[config.mk]
export PLATFORM = asap7
export DESIGN_NAME = reversing_bits_arbiter
export DESIGN_NICKNAME = d
export VERILOG_FILES = /design/src/rtl/reversing_bits_pkg.sv /design/src/rtl/rr_arbiter.sv /design/src/rtl/reversing_bits_arbiter.sv
export SDC_FILE = /design/constraint.sdc
export NUM_CORES = 1
export LEC_CHECK = 0
export CORE_MARGIN = 2
export CORE_UTILIZATION = 30
export CORNER = TC
export DETAILED_ROUTE_END_ITERATION = 10
export DONT_BUFFER_PORTS = 1
export SYNTH_ARGS = -nofsm -noshare
export SYNTH_HDL_FRONTEND = slang
export SYNTH_SLANG_ARGS = --single-unit
[constraint.sdc]
# times in ps, capacitances in fF
create_clock -name clk -period 233 [get_ports clk]
set_input_delay 46.6 -clock clk [delete_from_list [all_inputs] [get_ports clk]]
set_output_delay 46.6 -clock clk [all_outputs]
set_load 2 [all_outputs]
[src/rtl/reversing_bits_pkg.sv]
// Shared types and constants for the bit-reversing arbiter.
// Pure declarations: no logic, no latency, no flow control.
package reversing_bits_pkg;

    typedef enum logic {
        EMPTY = 1'b0,
        FULL  = 1'b1
    } state_t;

    localparam int              CNT_W   = 16;
    localparam logic [CNT_W-1:0] CNT_MAX = '1;

endpackage

[src/rtl/rr_arbiter.sv]
// Combinational round-robin picker: searches upward from the index after i_ptr, wrapping at NUM_REQ-1.
// Zero latency; grants nothing while i_en is low.
module rr_arbiter
#(
    parameter int NUM_REQ = 2
)
(
    input  logic [NUM_REQ-1:0]         i_req,
    input  logic [$clog2(NUM_REQ)-1:0] i_ptr,
    input  logic                       i_en,
    output logic [NUM_REQ-1:0]         o_gnt,
    output logic [$clog2(NUM_REQ)-1:0] o_idx
);

    localparam int IDX_W = $clog2(NUM_REQ);

    logic             w_found;
    logic [IDX_W-1:0] w_cand;

    always_comb begin
        o_gnt   = '0;
        o_idx   = '0;
        w_found = 1'b0;
        w_cand  = '0;
        // k runs 1..NUM_REQ so the last-granted requester is considered last
        for (int k = 1; k <= NUM_REQ; k++) begin
            w_cand = IDX_W'((int'(i_ptr) + k) % NUM_REQ);
            if (i_en && !w_found && i_req[w_cand]) begin
                o_gnt[w_cand] = 1'b1;
                o_idx         = w_cand;
                w_found       = 1'b1;
            end
        end
    end

endmodule

[src/rtl/reversing_bits_arbiter.sv]
// Shares one bit-reverser among NUM_REQ requesters round-robin; result valid 1 cycle after transfer.
// req_ready drops to zero while a held result is stalled; optional grant counters via REVERSING_BITS_ARBITER_STATS_EN.
module reversing_bits_arbiter
    import reversing_bits_pkg::*;
#(
    parameter int DATA_WIDTH = 32,
    parameter int NUM_REQ    = 2
)
(
    input  logic                          clk,
    input  logic                          reset,
    input  logic [NUM_REQ-1:0]            req_valid,
    input  logic [NUM_REQ*DATA_WIDTH-1:0] req_data,
    output logic [NUM_REQ-1:0]            req_ready,
    output logic                          dout_valid,
    input  logic                          dout_ready,
    output logic [DATA_WIDTH-1:0]         dout,
    output logic [$clog2(NUM_REQ)-1:0]    dout_src
`ifdef REVERSING_BITS_ARBITER_STATS_EN
    ,
    output logic [NUM_REQ*CNT_W-1:0]      grant_cnt
`endif
);

    localparam int IDX_W = $clog2(NUM_REQ);

    state_t                r_state;
    logic [DATA_WIDTH-1:0] r_dout;
    logic [IDX_W-1:0]      r_src;
    logic [IDX_W-1:0]      r_ptr;

    logic                  w_accept;
    logic                  w_xfer;
    logic [NUM_REQ-1:0]    w_gnt;
    logic [IDX_W-1:0]      w_idx;
    logic [DATA_WIDTH-1:0] w_word;
    logic [DATA_WIDTH-1:0] w_rev;

    // A held result being drained this cycle frees the register for a new word
    assign w_accept = (r_state == EMPTY) || dout_ready;

    rr_arbiter #(
        .NUM_REQ (NUM_REQ)
    ) u_rr (
        .i_req   (req_valid),
        .i_ptr   (r_ptr),
        .i_en    (w_accept),
        .o_gnt   (w_gnt),
        .o_idx   (w_idx)
    );

    assign req_ready = w_gnt;
    assign w_xfer    = |w_gnt;

    always_comb begin
        w_word = '0;
        for (int i = 0; i < NUM_REQ; i++) begin
            if (w_gnt[i]) begin
                w_word = req_data[i*DATA_WIDTH +: DATA_WIDTH];
            end
        end
    end

    always_comb begin
        w_rev = '0;
        for (int i = 0; i < DATA_WIDTH; i++) begin
            w_rev[i] = w_word[DATA_WIDTH-1-i];
        end
    end

    always_ff @(posedge clk or posedge reset) begin
        if (reset) begin
            r_state <= EMPTY;
            r_dout  <= '0;
            r_src   <= '0;
            r_ptr   <= IDX_W'(NUM_REQ - 1);
        end else if (w_xfer) begin
            r_state <= FULL;
            r_dout  <= w_rev;
            r_src   <= w_idx;
            r_ptr   <= w_idx;
        end else if (dout_ready) begin
            r_state <= EMPTY;
        end
    end

    assign dout_valid = (r_state == FULL);
    assign dout       = r_dout;
    assign dout_src   = r_src;

`ifdef REVERSING_BITS_ARBITER_STATS_EN
    logic [CNT_W-1:0] r_cnt [NUM_REQ];

    always_ff @(posedge clk or posedge reset) begin
        if (reset) begin
            for (int i = 0; i < NUM_REQ; i++) begin
                r_cnt[i] <= '0;
            end
        end else begin
            for (int i = 0; i < NUM_REQ; i++) begin
                if (w_gnt[i] && (r_cnt[i] != CNT_MAX)) begin
                    r_cnt[i] <= r_cnt[i] + 1'b1;
                end
            end
        end
    end

    always_comb begin
        grant_cnt = '0;
        for (int i = 0; i < NUM_REQ; i++) begin
            grant_cnt[i*CNT_W +: CNT_W] = r_cnt[i];
        end
    end
`endif

endmodule

==> results of run 1 <==
-- how the worst min path moves through the flow --
stage / start / to / slack, ps / cells after the start
after floorplan: req_data[63] / dout[0]$_DFFE_PP0P_ / 58 / 1
after global placement: reset / dout[26]$_DFFE_PP0P_ / 58 / 1
after detailed placement: req_data[33] / dout[30]$_DFFE_PP0P_ / 58 / 1
after CTS: req_data[44] / dout[19]$_DFFE_PP0P_ / 0.002 / 1
after global routing: req_data[20] / dout[11]$_DFFE_PP0P_ / 0.3 / 1
final: req_data[20] / dout[11]$_DFFE_PP0P_ / 5 / 1
-- area by class of cell --
cell class,count,area (sq um)
inverter,39,1.76
tie,35,1.53
multi-input combinational,71,8.65
sequential,35,13.3
fill,392,45.1
timing repair buffer,85,7.35
tap,66,1.92
clock buffer,8,0.787
-- layout by cell type (no fill, tap or decap) --
cell type | netlist | layout
BUFx2 | 3 | 70
INVx1 | 38 | 37
DFFASRHQNx1 | 35 | 35
TIEHIx1 | 1 | 35
NOR2x1 | 32 | 32
AO221x2 | 25 | 25
BUFx6f | 1 | 11
BUFx3 | 7 | 8
AO221x1 | 7 | 7
AO21x1 | 4 | 4
BUFx8 | 0 | 2
OAI21x1 | 1 | 1
INVx2 | 0 | 1
INVx4 | 1 | 1
AOI221x1 | 1 | 1
OA22x2 | 1 | 1
BUFx4f | 0 | 1
BUFx12f | 0 | 1
-- through the flow --
stage | power, W | utilization (%) | instance area, sq um | setup slack (ps) | hold WS, ps
after floorplan | 0.000343 | - | 26.2 | 0.998 | 58.0
final | 0.000502 | 43.9 | 35.3 | -27.4 | 5.33
after CTS | 0.000485 | 39.1 | 31.4 | -30.2 | 0.00187
after detailed placement | 0.000362 | 35.2 | 28.3 | 14.2 | 58.4
after global routing | 0.000524 | 43.9 | 35.3 | -40.4 | 0.340
after global placement | 0.000361 | 35.2 | 28.3 | 16.1 | 58.0
-- worst register-to-register path: cells and delay by family (launching register included) --
family	cells	stage delay (ps)
buffers and inverters	5	116
flip-flops	1	72
AO/OA/AOI/OAI	2	50
-- cell families after synthesis --
group,synth area share [%]
and+or+nand+nor,11.3
AOI/OAI and AO/OA,23.7
other,0.177
buffers and inverters,11.0
DFF,53.8
-- synth_stat cells --
master        n  share of area, %
INVx4         1              0.35
OA22x2        1              0.59
BUFx3         7               2.5
DFFASRHQNx1  35                54
NOR2x1       32                11
BUFx6f        1              0.59
INVx1        38               6.7
OAI21x1       1              0.47
TIEHIx1       1              0.18
AO21x1        4               1.4
AO221x2      25                16
BUFx2         3              0.89
AO221x1       7               4.1
AOI221x1      1              0.83
-- state kept, by name, indices dropped and copies added, names as in the netlist --
signal      count
dout           32
dout_src        1
dout_valid      1
r_ptr           1
-- power by group through the flow --
stage                     sequential, W  clock [W]  combinational [W]
after floorplan                0.000223          0           0.000120
after global placement         0.000225          0           0.000136
after detailed placement       0.000226          0           0.000137
after CTS                      0.000221   0.000114           0.000150
after global routing           0.000224   0.000120           0.000180
final                          0.000221   0.000111           0.000170
-- layer usage --
layer	wire [microns]	GRT usage, %	vias to the layer above
M1	-	-	720
M5	90	3.52	0
M7	0	0	-
M3	311	8.76	170
M6	0	0	0
M4	100	3.67	70
M2	263	9.17	1081
-- what timing repair did --
item	4_1_cts	5_1_grt
setup buffers	2	2
endpoints found under the setup margin	2	31
pin swaps	1	2
gates resized for setup	7	18
gates cloned	2	4
endpoints found under the hold margin	26	26
hold buffers	25	39
==> key figures, run 1 <==
Global route
  • Gr usage total: 5.03%
  • Largest net degree at the start of global routing: 19
  • Overflow after GRT: 0
  • Number of global-route vias before repair: 1853
  • First-pass GRT wire length: 1050 microns

Placement
  • Placed cells: 258
  • Port-buffer cells: 0
  • DP HPWL: 546 microns
  • RePlAce Congestion: 0.551

Die
  • Initial Util: 30.7%
  • Die height: 13.1 microns
  • Core Box Area: 80.4 sq um
  • Die ar.: 171 sq um
  • Top-level I/O count: 105
  • Row count: 33
  • Die W: 13.1 microns

Run status
  • Failing checks: negative setup slack
  • Status: finished with violations

Timing
  • Slew Limit Fails: 0
  • Post-route clock period utilization: 112%
  • F_max: 3840 MHz
  • RSZ-0062 raised after global routing: true
  • Tmin final: 260 ps
  • Worst setup margin: -27.4 ps
  • TNS Setup: -99.9 ps
  • Final setup vio count: 9
  • Worst-Margin Slew: 111 ps
  • Clock skew: 4.97 ps
  • Rel. slew slack: 65.4%
  • Hold Vio Cnt, Final: 0

Routing
  • Final WL: 766 microns
  • Via/cell ratio: 6.02
  • WL/cell: 2.26 microns
  • Initial DRC count: 97
  • DRT antenna net count: 0
  • Via count: 2041
  • DRC violations left: 0
  • Drt pass-1 iters: 3

Setup path
  • Worst Setup EP: req_ready[1]
  • Worst-path cell chain: BUFx3 > INVx4 > AOI221x1 > BUFx6f
  • WS Path Type: reg -> out
  • CP Depth: 4
  • Startpoint Class: register
  • FF-to-FF setup slack: -10 ps
  • CP max FO: 5
  • WP data arrival: 214 ps
  • R2R Path Start: dout_valid$_DFFE_PP0P_
  • Slowest stage delay, CP: 72 ps
  • Critical Path Sink Type: output port
  • CP max stage cell: DFFASRHQNx1
  • Crit. Startpoint: dout_valid$_DFFE_PP0P_
  • Reg2Reg Depth: 7
  • Required @ worst endpoint: 186 ps
  • CP bufs+invs: 3
  • Top Family by Delay on Critical Path: flip-flops
  • Reg2reg end: dout[0]$_DFFE_PP0P_

Logic synthesis
  • Synthesized instance count: 157
  • Synthesized area per cell: 0.157 sq um
  • Synthesized cell area: 24.7 sq um
  • Seq cells post-synth: 35
  • Total number of yosys warnings: 1
  • Netlist cell types: 14
  • Post-synthesis sequential area ratio: 53.8%

Cells and area
  • Share of layout cells above drive strength 1: 44.3%
  • P&R area growth vs syn: 42.9%
  • Non-Filler Instances: 339
  • Antenna diodes: 0
  • # nets final: 341

CTS
  • Htree depth: 2
  • Worst-skew pair later-pin latency: 52 ps
  • CTS max path bufs: 2
  • Total CTS buffers: 5
  • Sink Count: 35
  • CTS tree: done
  • Worst-path clk slew: 33 ps
  • Clock root cell: BUFx2

Pwr
  • PD cells: 14200 mW/mm^2
  • Comb power frac: 33.8%
  • Cell Int Power: 0.000331 W
  • Sequential fraction of design power: 44.0%
  • Switch share: 34.0%
  • P_leak: 21.9 nW
  • VDD IR-drop max: 2.80 mV
  • Switching power: 0.000170 W
  • Clk pwr share: 22.2%

Run
  • Max cap viols: 0

Worst hold path
  • HP Class: in -> reg
(Power assumes the default switching activity.)
==> run 2, diff against run 1 <==
--- a/config.mk
+++ b/config.mk
@@ -5,6 +5,7 @@
 export SDC_FILE = /design/constraint.sdc
 export NUM_CORES = 1
 export LEC_CHECK = 0
+export ABC_AREA = 1
 export CORE_MARGIN = 2
 export CORE_UTILIZATION = 30
 export CORNER = TC
==> run 2 against run 1 <==
The run still ends with negative setup slack unresolved. Critical path depth unchanged. Hold slack improved by 4.4 ps. Clock skew decreased by 1.9 ps. Non-clock buffer count decreased by 58. Synthesized area increased by 61%. Setup slack improved by 18 ps. Cell count increased by 37%. Utilization decreased by 7.9 points. Power increased by 34%. Synthesized cell count increased by 110%.
==> key figures, run 2 <==
Run status
  • Status: finished with violations
  • Failing checks: negative setup slack

Timing
  • F_max: 4120 MHz (+7.4%)
  • Hold slack: 9.73 ps (+4.40 ps)
  • Rel. slew slack: 76.2% (+11 points)
  • Worst setup margin: -9.47 ps (+17.9 ps)
  • Hold Vio Cnt, Final: 0 (unchanged)
  • TNS Setup: -61.7 ps (+38.2 ps)
  • Post-route clock period utilization: 104% (-7.7 points)
  • Slew Limit Fails: 0 (unchanged)
  • Clock skew: 3.09 ps (-1.88 ps)
  • Final setup vio count: 25 (+16)
  • Worst-Margin Slew: 76.2 ps (-34.5 ps)
  • Tmin final: 242 ps (-17.9 ps)
  • RSZ-0062 raised after global routing: true

Global route
  • Largest net degree at the start of global routing: 22 (+3)
  • GR Util M3: 8.36% (-0.40 points)
  • Overflow after GRT: 0 (unchanged)
  • Gr usage total: 4.69% (-0.34 points)
  • First-pass GRT wire length: 1410 microns (+34%)
  • GR Util M2: 8.52% (-0.65 points)
  • M4 usage: 2.91% (-0.76 points)
  • Global routing's busiest layer: M2
  • Number of global-route vias before repair: 2607 (+41%)

Placement
  • DP HPWL: 742 microns (+36%)
  • RePlAce Congestion: 0.516 (-6.4%)
  • Port-buffer cells: 0 (unchanged)
  • Dpl ws: 16.6 ps (+2.34 ps)

Logic synthesis
  • Post-synthesis sequential area ratio: 33.3% (-20 points)
  • Seq cells post-synth: 35 (unchanged)
  • Netlist cell types: 16 (+2)
  • Synthesized cell area: 39.8 sq um (+61%)
  • Top_reg_cell synth: DFFASRHQNx1
  • Synthesized area per cell: 0.120 sq um (-24%)
  • Yosys top cell by area: DFFASRHQNx1
  • Synthesized instance count: 331 (+110%)
  • Total number of yosys warnings: 1 (unchanged)
  • Post-synth top area share: 33.3% (-20 points)
  • Most common cell in the netlist: INVx1
  • Largest cells by area after synthesis: DFFASRHQNx1, NOR3x1, NAND2x1, INVx1, NOR2x1
  • FFs w/ async S/R, synth: 100% (unchanged)
  • Most frequent cells after synthesis: INVx1, NAND2x1, NOR3x1

Cells and area
  • Antenna diodes: 0 (unchanged)
  • Core Util, Final: 36.0% (-7.9 points)
  • # nets final: 449 (+32%)
  • Most frequent cells in the layout: INVx1, NAND2x1, NOR3x1, DFFASRHQNx1, TIEHIx1
  • Share of layout cells above drive strength 1: 11.3% (-33 points)
  • Max reg flops: 32 (unchanged)
  • P&R area growth vs syn: 17.4%
  • Most common cell after layout, fill and taps aside: INVx1

Die
  • Initial Util: 30.7% (-0.060 points)
  • Die ar.: 241 sq um (+41%)
  • Row count: 42 (+27%)
  • Die height: 15.5 microns (+19%)
  • Core Box Area: 130 sq um (+62%)
  • Top-level I/O count: 105 (unchanged)
  • Die W: 15.5 microns (+19%)

Routing
  • Via/cell ratio: 5.58 (-7.2%)
  • DRT antenna net count: 0 (unchanged)
  • WL/cell: 2.06 microns (-8.8%)
  • Via count: 2597 (+27%)
  • Final WL: 958 microns (+25%)
  • Drt pass-1 iters: 4 (+1)
  • Initial DRC count: 11 (-89%)
  • DRC violations left: 0 (unchanged)

CTS
  • Total CTS buffers: 5 (unchanged)
  • Htree depth: 2 (unchanged)
  • Worst-skew pair later-pin latency: 55 ps (+4 ps)
  • Worst-path clk slew: 23 ps (-10 ps)
  • CTS tree: done
  • CTS max path bufs: 2 (unchanged)
  • Clock root cell: BUFx4
  • Sink Count: 35 (unchanged)

Setup path
  • WP data arrival: 196 ps (-18 ps)
  • Most used cell, CP: NOR2x2
  • FF-to-FF setup slack: -5 ps (+5 ps)
  • Critical Path Sink Type: output port
  • Reg2reg end: dout[7]$_DFFE_PP0P_
  • Required @ worst endpoint: 186 ps (about the same)
  • Worst-path cell chain: BUFx3 > NOR2x2 > BUFx12f > NOR2x2
  • WS Path Type: reg -> out
  • CP max stage cell: DFFASRHQNx1
  • CP max FO: 3 (-2)
  • R2R Path Start: dout_valid$_DFFE_PP0P_
  • Startpoint Class: register
  • Reg2Reg Depth: 8 (+1)
  • CP bufs+invs: 2 (-1)
  • Top Family by Delay on Critical Path: flip-flops
  • Slowest stage delay, CP: 66 ps (-6 ps)
  • Crit. Startpoint: dout_valid$_DFFE_PP0P_

Worst hold path
  • Hold path cells: 4 (+3)
  • Endpoint of the worst hold-timing path: dout[0]$_DFFE_PP0P_
  • HP Class: in -> reg
  • HP Start: req_data[63]

Pwr
  • P_leak: 27.0 nW (+24%)
  • VDD IR-drop max: 3.06 mV (+9.2%)
  • PD cells: 14400 mW/mm^2 (+1.1%)
  • Final Total Pwr: 0.000672 W (+34%)

Run
  • Max cap viols: 0 (unchanged)
-- run 2: report_power, final --
group	leakage, nW	switching, W	internal (W)
clock network	1.14	0.0000599	0.0000715
logic	19.7	0.000203	0.000104
registers	6.17	0.0000133	0.000220
total	27.0	0.000276	0.000396
-- run 2: layer usage --
layer  up-vias  wire length (microns)
M1        1003                      -
M2        1347                    330
M3         174                    398
M4          71                    117
M5           2                    112
M6           0                      0
M7           -                      0
-- run 2: how the worst max path moves through the flow --
stage	to	slack, ps	depth (start not counted)
2_1_floorplan	dout[0]$_DFFE_PP0P_	13	6
3_3_place_gp	dout[25]$_DFFE_PP0P_	20	5
3_5_place_dp	dout[19]$_DFFE_PP0P_	17	5
4_1_cts	req_ready[1]	-10	3
5_1_grt	req_ready[1]	-17	4
6_report	req_ready[1]	-9	4
-- run 2: metrics by stage --
stage	instance area [sq um]	instances
2_1_floorplan	41.3	365
3_3_place_gp	43.4	444
3_5_place_dp	43.4	444
4_1_cts	45.6	461
5_1_grt	46.7	465
6_report	46.7	465
-- run 2: worst reg2reg max path: cells and delay by family, from the launching register on --
kind / cells / stage delay (ps)
AO/OA/AOI/OAI: 1 / 17
buffers and inverters: 4 / 92
flip-flops: 1 / 66
AND/OR/NAND/NOR: 3 / 46
-- run 2: kinds of logic (layout without fill, tap and decap cells) --
group | after synthesis | in the layout | synth area share [%]
buffers and inverters | 123 | 139 | 16.5
other | 1 | 35 | 0.110
AO/OA/AOI/OAI | 7 | 7 | 1.90
AND/OR/NAND/NOR | 165 | 165 | 48.1
flip-flops | 35 | 35 | 33.3
-- run 2: cell type report --
cell class / count / area, sq um
clock buffer: 8 / 0.933
sequential: 35 / 13.3
tap: 84 / 2.45
fill: 639 / 83.1
tie: 35 / 1.53
timing repair buffer: 27 / 3.67
multi-input combinational: 172 / 20.3
inverter: 104 / 4.58
-- run 2: what timing repair did --
| item | CTS | global route |
|---|---|---|
| hold buffers | 1 | 0 |
| setup endpoints to repair | 2 | 35 |
| resized for setup | 10 | 18 |
| pin swaps | 6 | 4 |
| gates cloned | 0 | 3 |
| setup buffers | 8 | 1 |
| hold endpoints to repair | 14 | 0 |
==> run 3, diff against run 2 <==
==> constraint.sdc (replaced) <==
# times in ps, capacitances in fF
create_clock -name clk -period 240 [get_ports clk]
set_input_delay 48 -clock clk [delete_from_list [all_inputs] [get_ports clk]]
set_output_delay 48 -clock clk [all_outputs]
set_load 2 [all_outputs]
==> run 3 against run 2 <==
The flow still finishes with violations (negative setup slack). First-iteration DRC count rose to 4.8 times the previous value. Cell count fell by 1.3%. Sequential share of layout area grew 0.88 points. Flip-flop and latch count unchanged. Setup slack better by 0.49 ps. Clock skew grew 0.42 ps.
==> key figures, run 3 (synthesized netlist as in run 2, its figures left out) <==
Routing
  • Final WL: 914 microns (-4.6%)
  • Routed wl M3: 401 microns (+0.75%)
  • WL/cell: 1.99 microns (-3.3%)
  • Initial DRC count: 53 (+42)
  • Routed wl M4: 106 microns (-9.4%)
  • Max Used Layer: M5
  • Via/cell ratio: 5.54 (-0.84%)
  • Drt pass-1 iters: 4 (unchanged)
  • Wire length on M2: 331 microns (+0.30%)
  • DRT antenna net count: 0 (unchanged)
  • DRC violations left: 0 (unchanged)
  • Via count: 2542 (-2.1%)

Cells and area
  • Filler cells: 631 (-1.3%)
  • Most frequent cells in the layout: INVx1, NAND2x1, NOR3x1, DFFASRHQNx1, TIEHIx1
  • # nets final: 443 (-1.3%)
  • Most common cell after layout, fill and taps aside: INVx1
  • P&R area growth vs syn: 13.8%
  • Storage element area: 13.3 sq um (unchanged)
  • Share of layout cells above drive strength 1: 8.53% (-2.8 points)
  • Multi-input logic area: 20.0 sq um (-1.5%)
  • Core Util, Final: 34.9% (-1.1 points)
  • Max reg flops: 32 (unchanged)
  • Antenna diodes: 0 (unchanged)
  • Non-Filler Instances: 459 (-1.3%)

CTS
  • CTS tree: done
  • Htree depth: 2 (unchanged)
  • Worst-path clk slew: 23 ps (about the same)
  • Clock root cell: BUFx4
  • Worst-skew pair later-pin latency: 56 ps (about the same)
  • Sink Count: 35 (unchanged)
  • Total CTS buffers: 5 (unchanged)
  • CTS max path bufs: 2 (unchanged)

Die
  • Top-level I/O count: 105 (unchanged)
  • Die W: 15.5 microns (unchanged)
  • Initial Util: 30.7% (unchanged)
  • Core Box Area: 130 sq um (unchanged)
  • Die height: 15.5 microns (unchanged)
  • Die ar.: 241 sq um (unchanged)
  • Row count: 42 (unchanged)

Setup path
  • CP max FO: 3 (unchanged)
  • WS Path Type: reg -> out
  • Critical Path Sink Type: output port
  • WP data arrival: 201 ps (+5 ps)
  • Required @ worst endpoint: 192 ps (+6 ps)
  • Startpoint Class: register
  • CP max stage cell: DFFASRHQNx1
  • Worst-path cell chain: OAI21x1 > NOR2x1 > BUFx3
  • Slowest stage delay, CP: 77 ps (+11 ps)

Timing
  • Final setup vio count: 2 (-92%)
  • Slew Limit Fails: 0 (unchanged)
  • Worst setup margin: -8.98 ps (+0.489 ps)
  • Post-route clock period utilization: 104%
  • Hold Vio Cnt, Final: 0 (unchanged)
  • TNS Setup: -10.7 ps (+51.0 ps)
  • Tmin final: 249 ps
  • Worst-Margin Slew: 130 ps (+53.3 ps)
  • Rel. slew slack: 59.5% (-17 points)
  • RSZ-0062 raised after global routing: true
  • Hold slack: 10.8 ps (+1.08 ps)
  • Clock skew: 3.52 ps (+0.421 ps)
  • F_max: 4020 MHz

Global route
  • Largest net degree at the start of global routing: 22 (unchanged)
  • First-pass GRT wire length: 1400 microns (-0.64%)
  • Gr usage total: 4.63% (-0.064 points)
  • Number of global-route vias before repair: 2536 (-2.7%)
  • Overflow after GRT: 0 (unchanged)

Pwr
  • P_leak: 24.9 nW (-7.8%)
  • PD cells: 14000 mW/mm^2 (-2.5%)
  • VDD IR-drop max: 2.89 mV (-5.4%)

Placement
  • Port-buffer cells: 0 (unchanged)
  • Placed cells: 443 (-0.23%)
  • DP HPWL: 736 microns (-0.80%)
  • RePlAce Congestion: 0.521 (+1.1%)
  • Dpl ws: 16.8 ps (+0.249 ps)

Run status
  • Failing checks: negative setup slack
  • Status: finished with violations

Run
  • Max cap viols: 0 (unchanged)

Worst hold path
  • HP Class: in -> reg
run 3: final timing paths:
| check | slack (ps) | endpoint | depth (start not counted) | start |
|---|---|---|---|---|
| setup / recovery | -9 | req_ready[0] | 3 | dout_valid$_DFFE_PP0P_ |
| hold reg to reg | 81 | r_ptr$_DFFE_PP1P_ | 2 | r_ptr$_DFFE_PP1P_ |
| setup reg to reg | 4 | dout[25]$_DFFE_PP0P_ | 6 | dout_valid$_DFFE_PP0P_ |
| hold / removal | 11 | dout[1]$_DFFE_PP0P_ | 4 | req_data[62] |
| min in group asynchronous | 17 | dout[30]$_DFFE_PP0P_ | 2 | reset |
| max in group asynchronous | 144 | dout_valid$_DFFE_PP0P_ | 3 | reset |
run 3: critical path: cells and delay by family, from the launching register on:
family | cells | cell delay, ps
AOI/OAI and AO/OA | 1 | 25
buffers and inverters | 1 | 23
DFF | 1 | 77
and+or+nand+nor | 1 | 19
run 3: metrics by stage:
step,instance area (sq um),power [W]
floorplan,41.3,0.000475
global placement,43.4,0.000500
detailed placement,43.4,0.000502
CTS,45.1,0.000644
global route,45.3,0.000664
finish,45.3,0.000636
run 3: timing repair:
item / 4_1_cts / 5_1_grt
pin swaps: 3 / 1
hold buffers: 0 / 1
setup buffers: 7 / 0
endpoints found under the hold margin: 0 / 2
setup endpoints to repair: 2 / 28
gates resized for setup: 3 / 3
run 3: layer usage:
metal / track usage [%] / vias up
M7: 0 / -
M6: 0 / 0
M1: - / 991
M5: 2.34 / 0
M4: 2.77 / 62
M3: 8.77 / 155
M2: 8.91 / 1334
run 3: cell type report:
| type | count | share of cell area, % |
|---|---|---|
| clock buffers | 7 | 1.96 |
| flip-flops and latches | 35 | 29.3 |
| repair buffers | 21 | 5.69 |
| tie cells | 35 | 3.38 |
| inverters | 104 | 10.0 |
| well taps | 84 | 5.41 |
| clock inverters | 1 | 0.161 |
| multi-input cells | 172 | 44.1 |
run 3: power breakdown:
| group | switching (W) | internal (W) |
|---|---|---|
| Sequential | 0.0000140 | 0.000214 |
| Clock | 0.0000606 | 0.0000706 |
| Combinational | 0.000191 | 0.0000854 |
| Total | 0.000266 | 0.000370 |
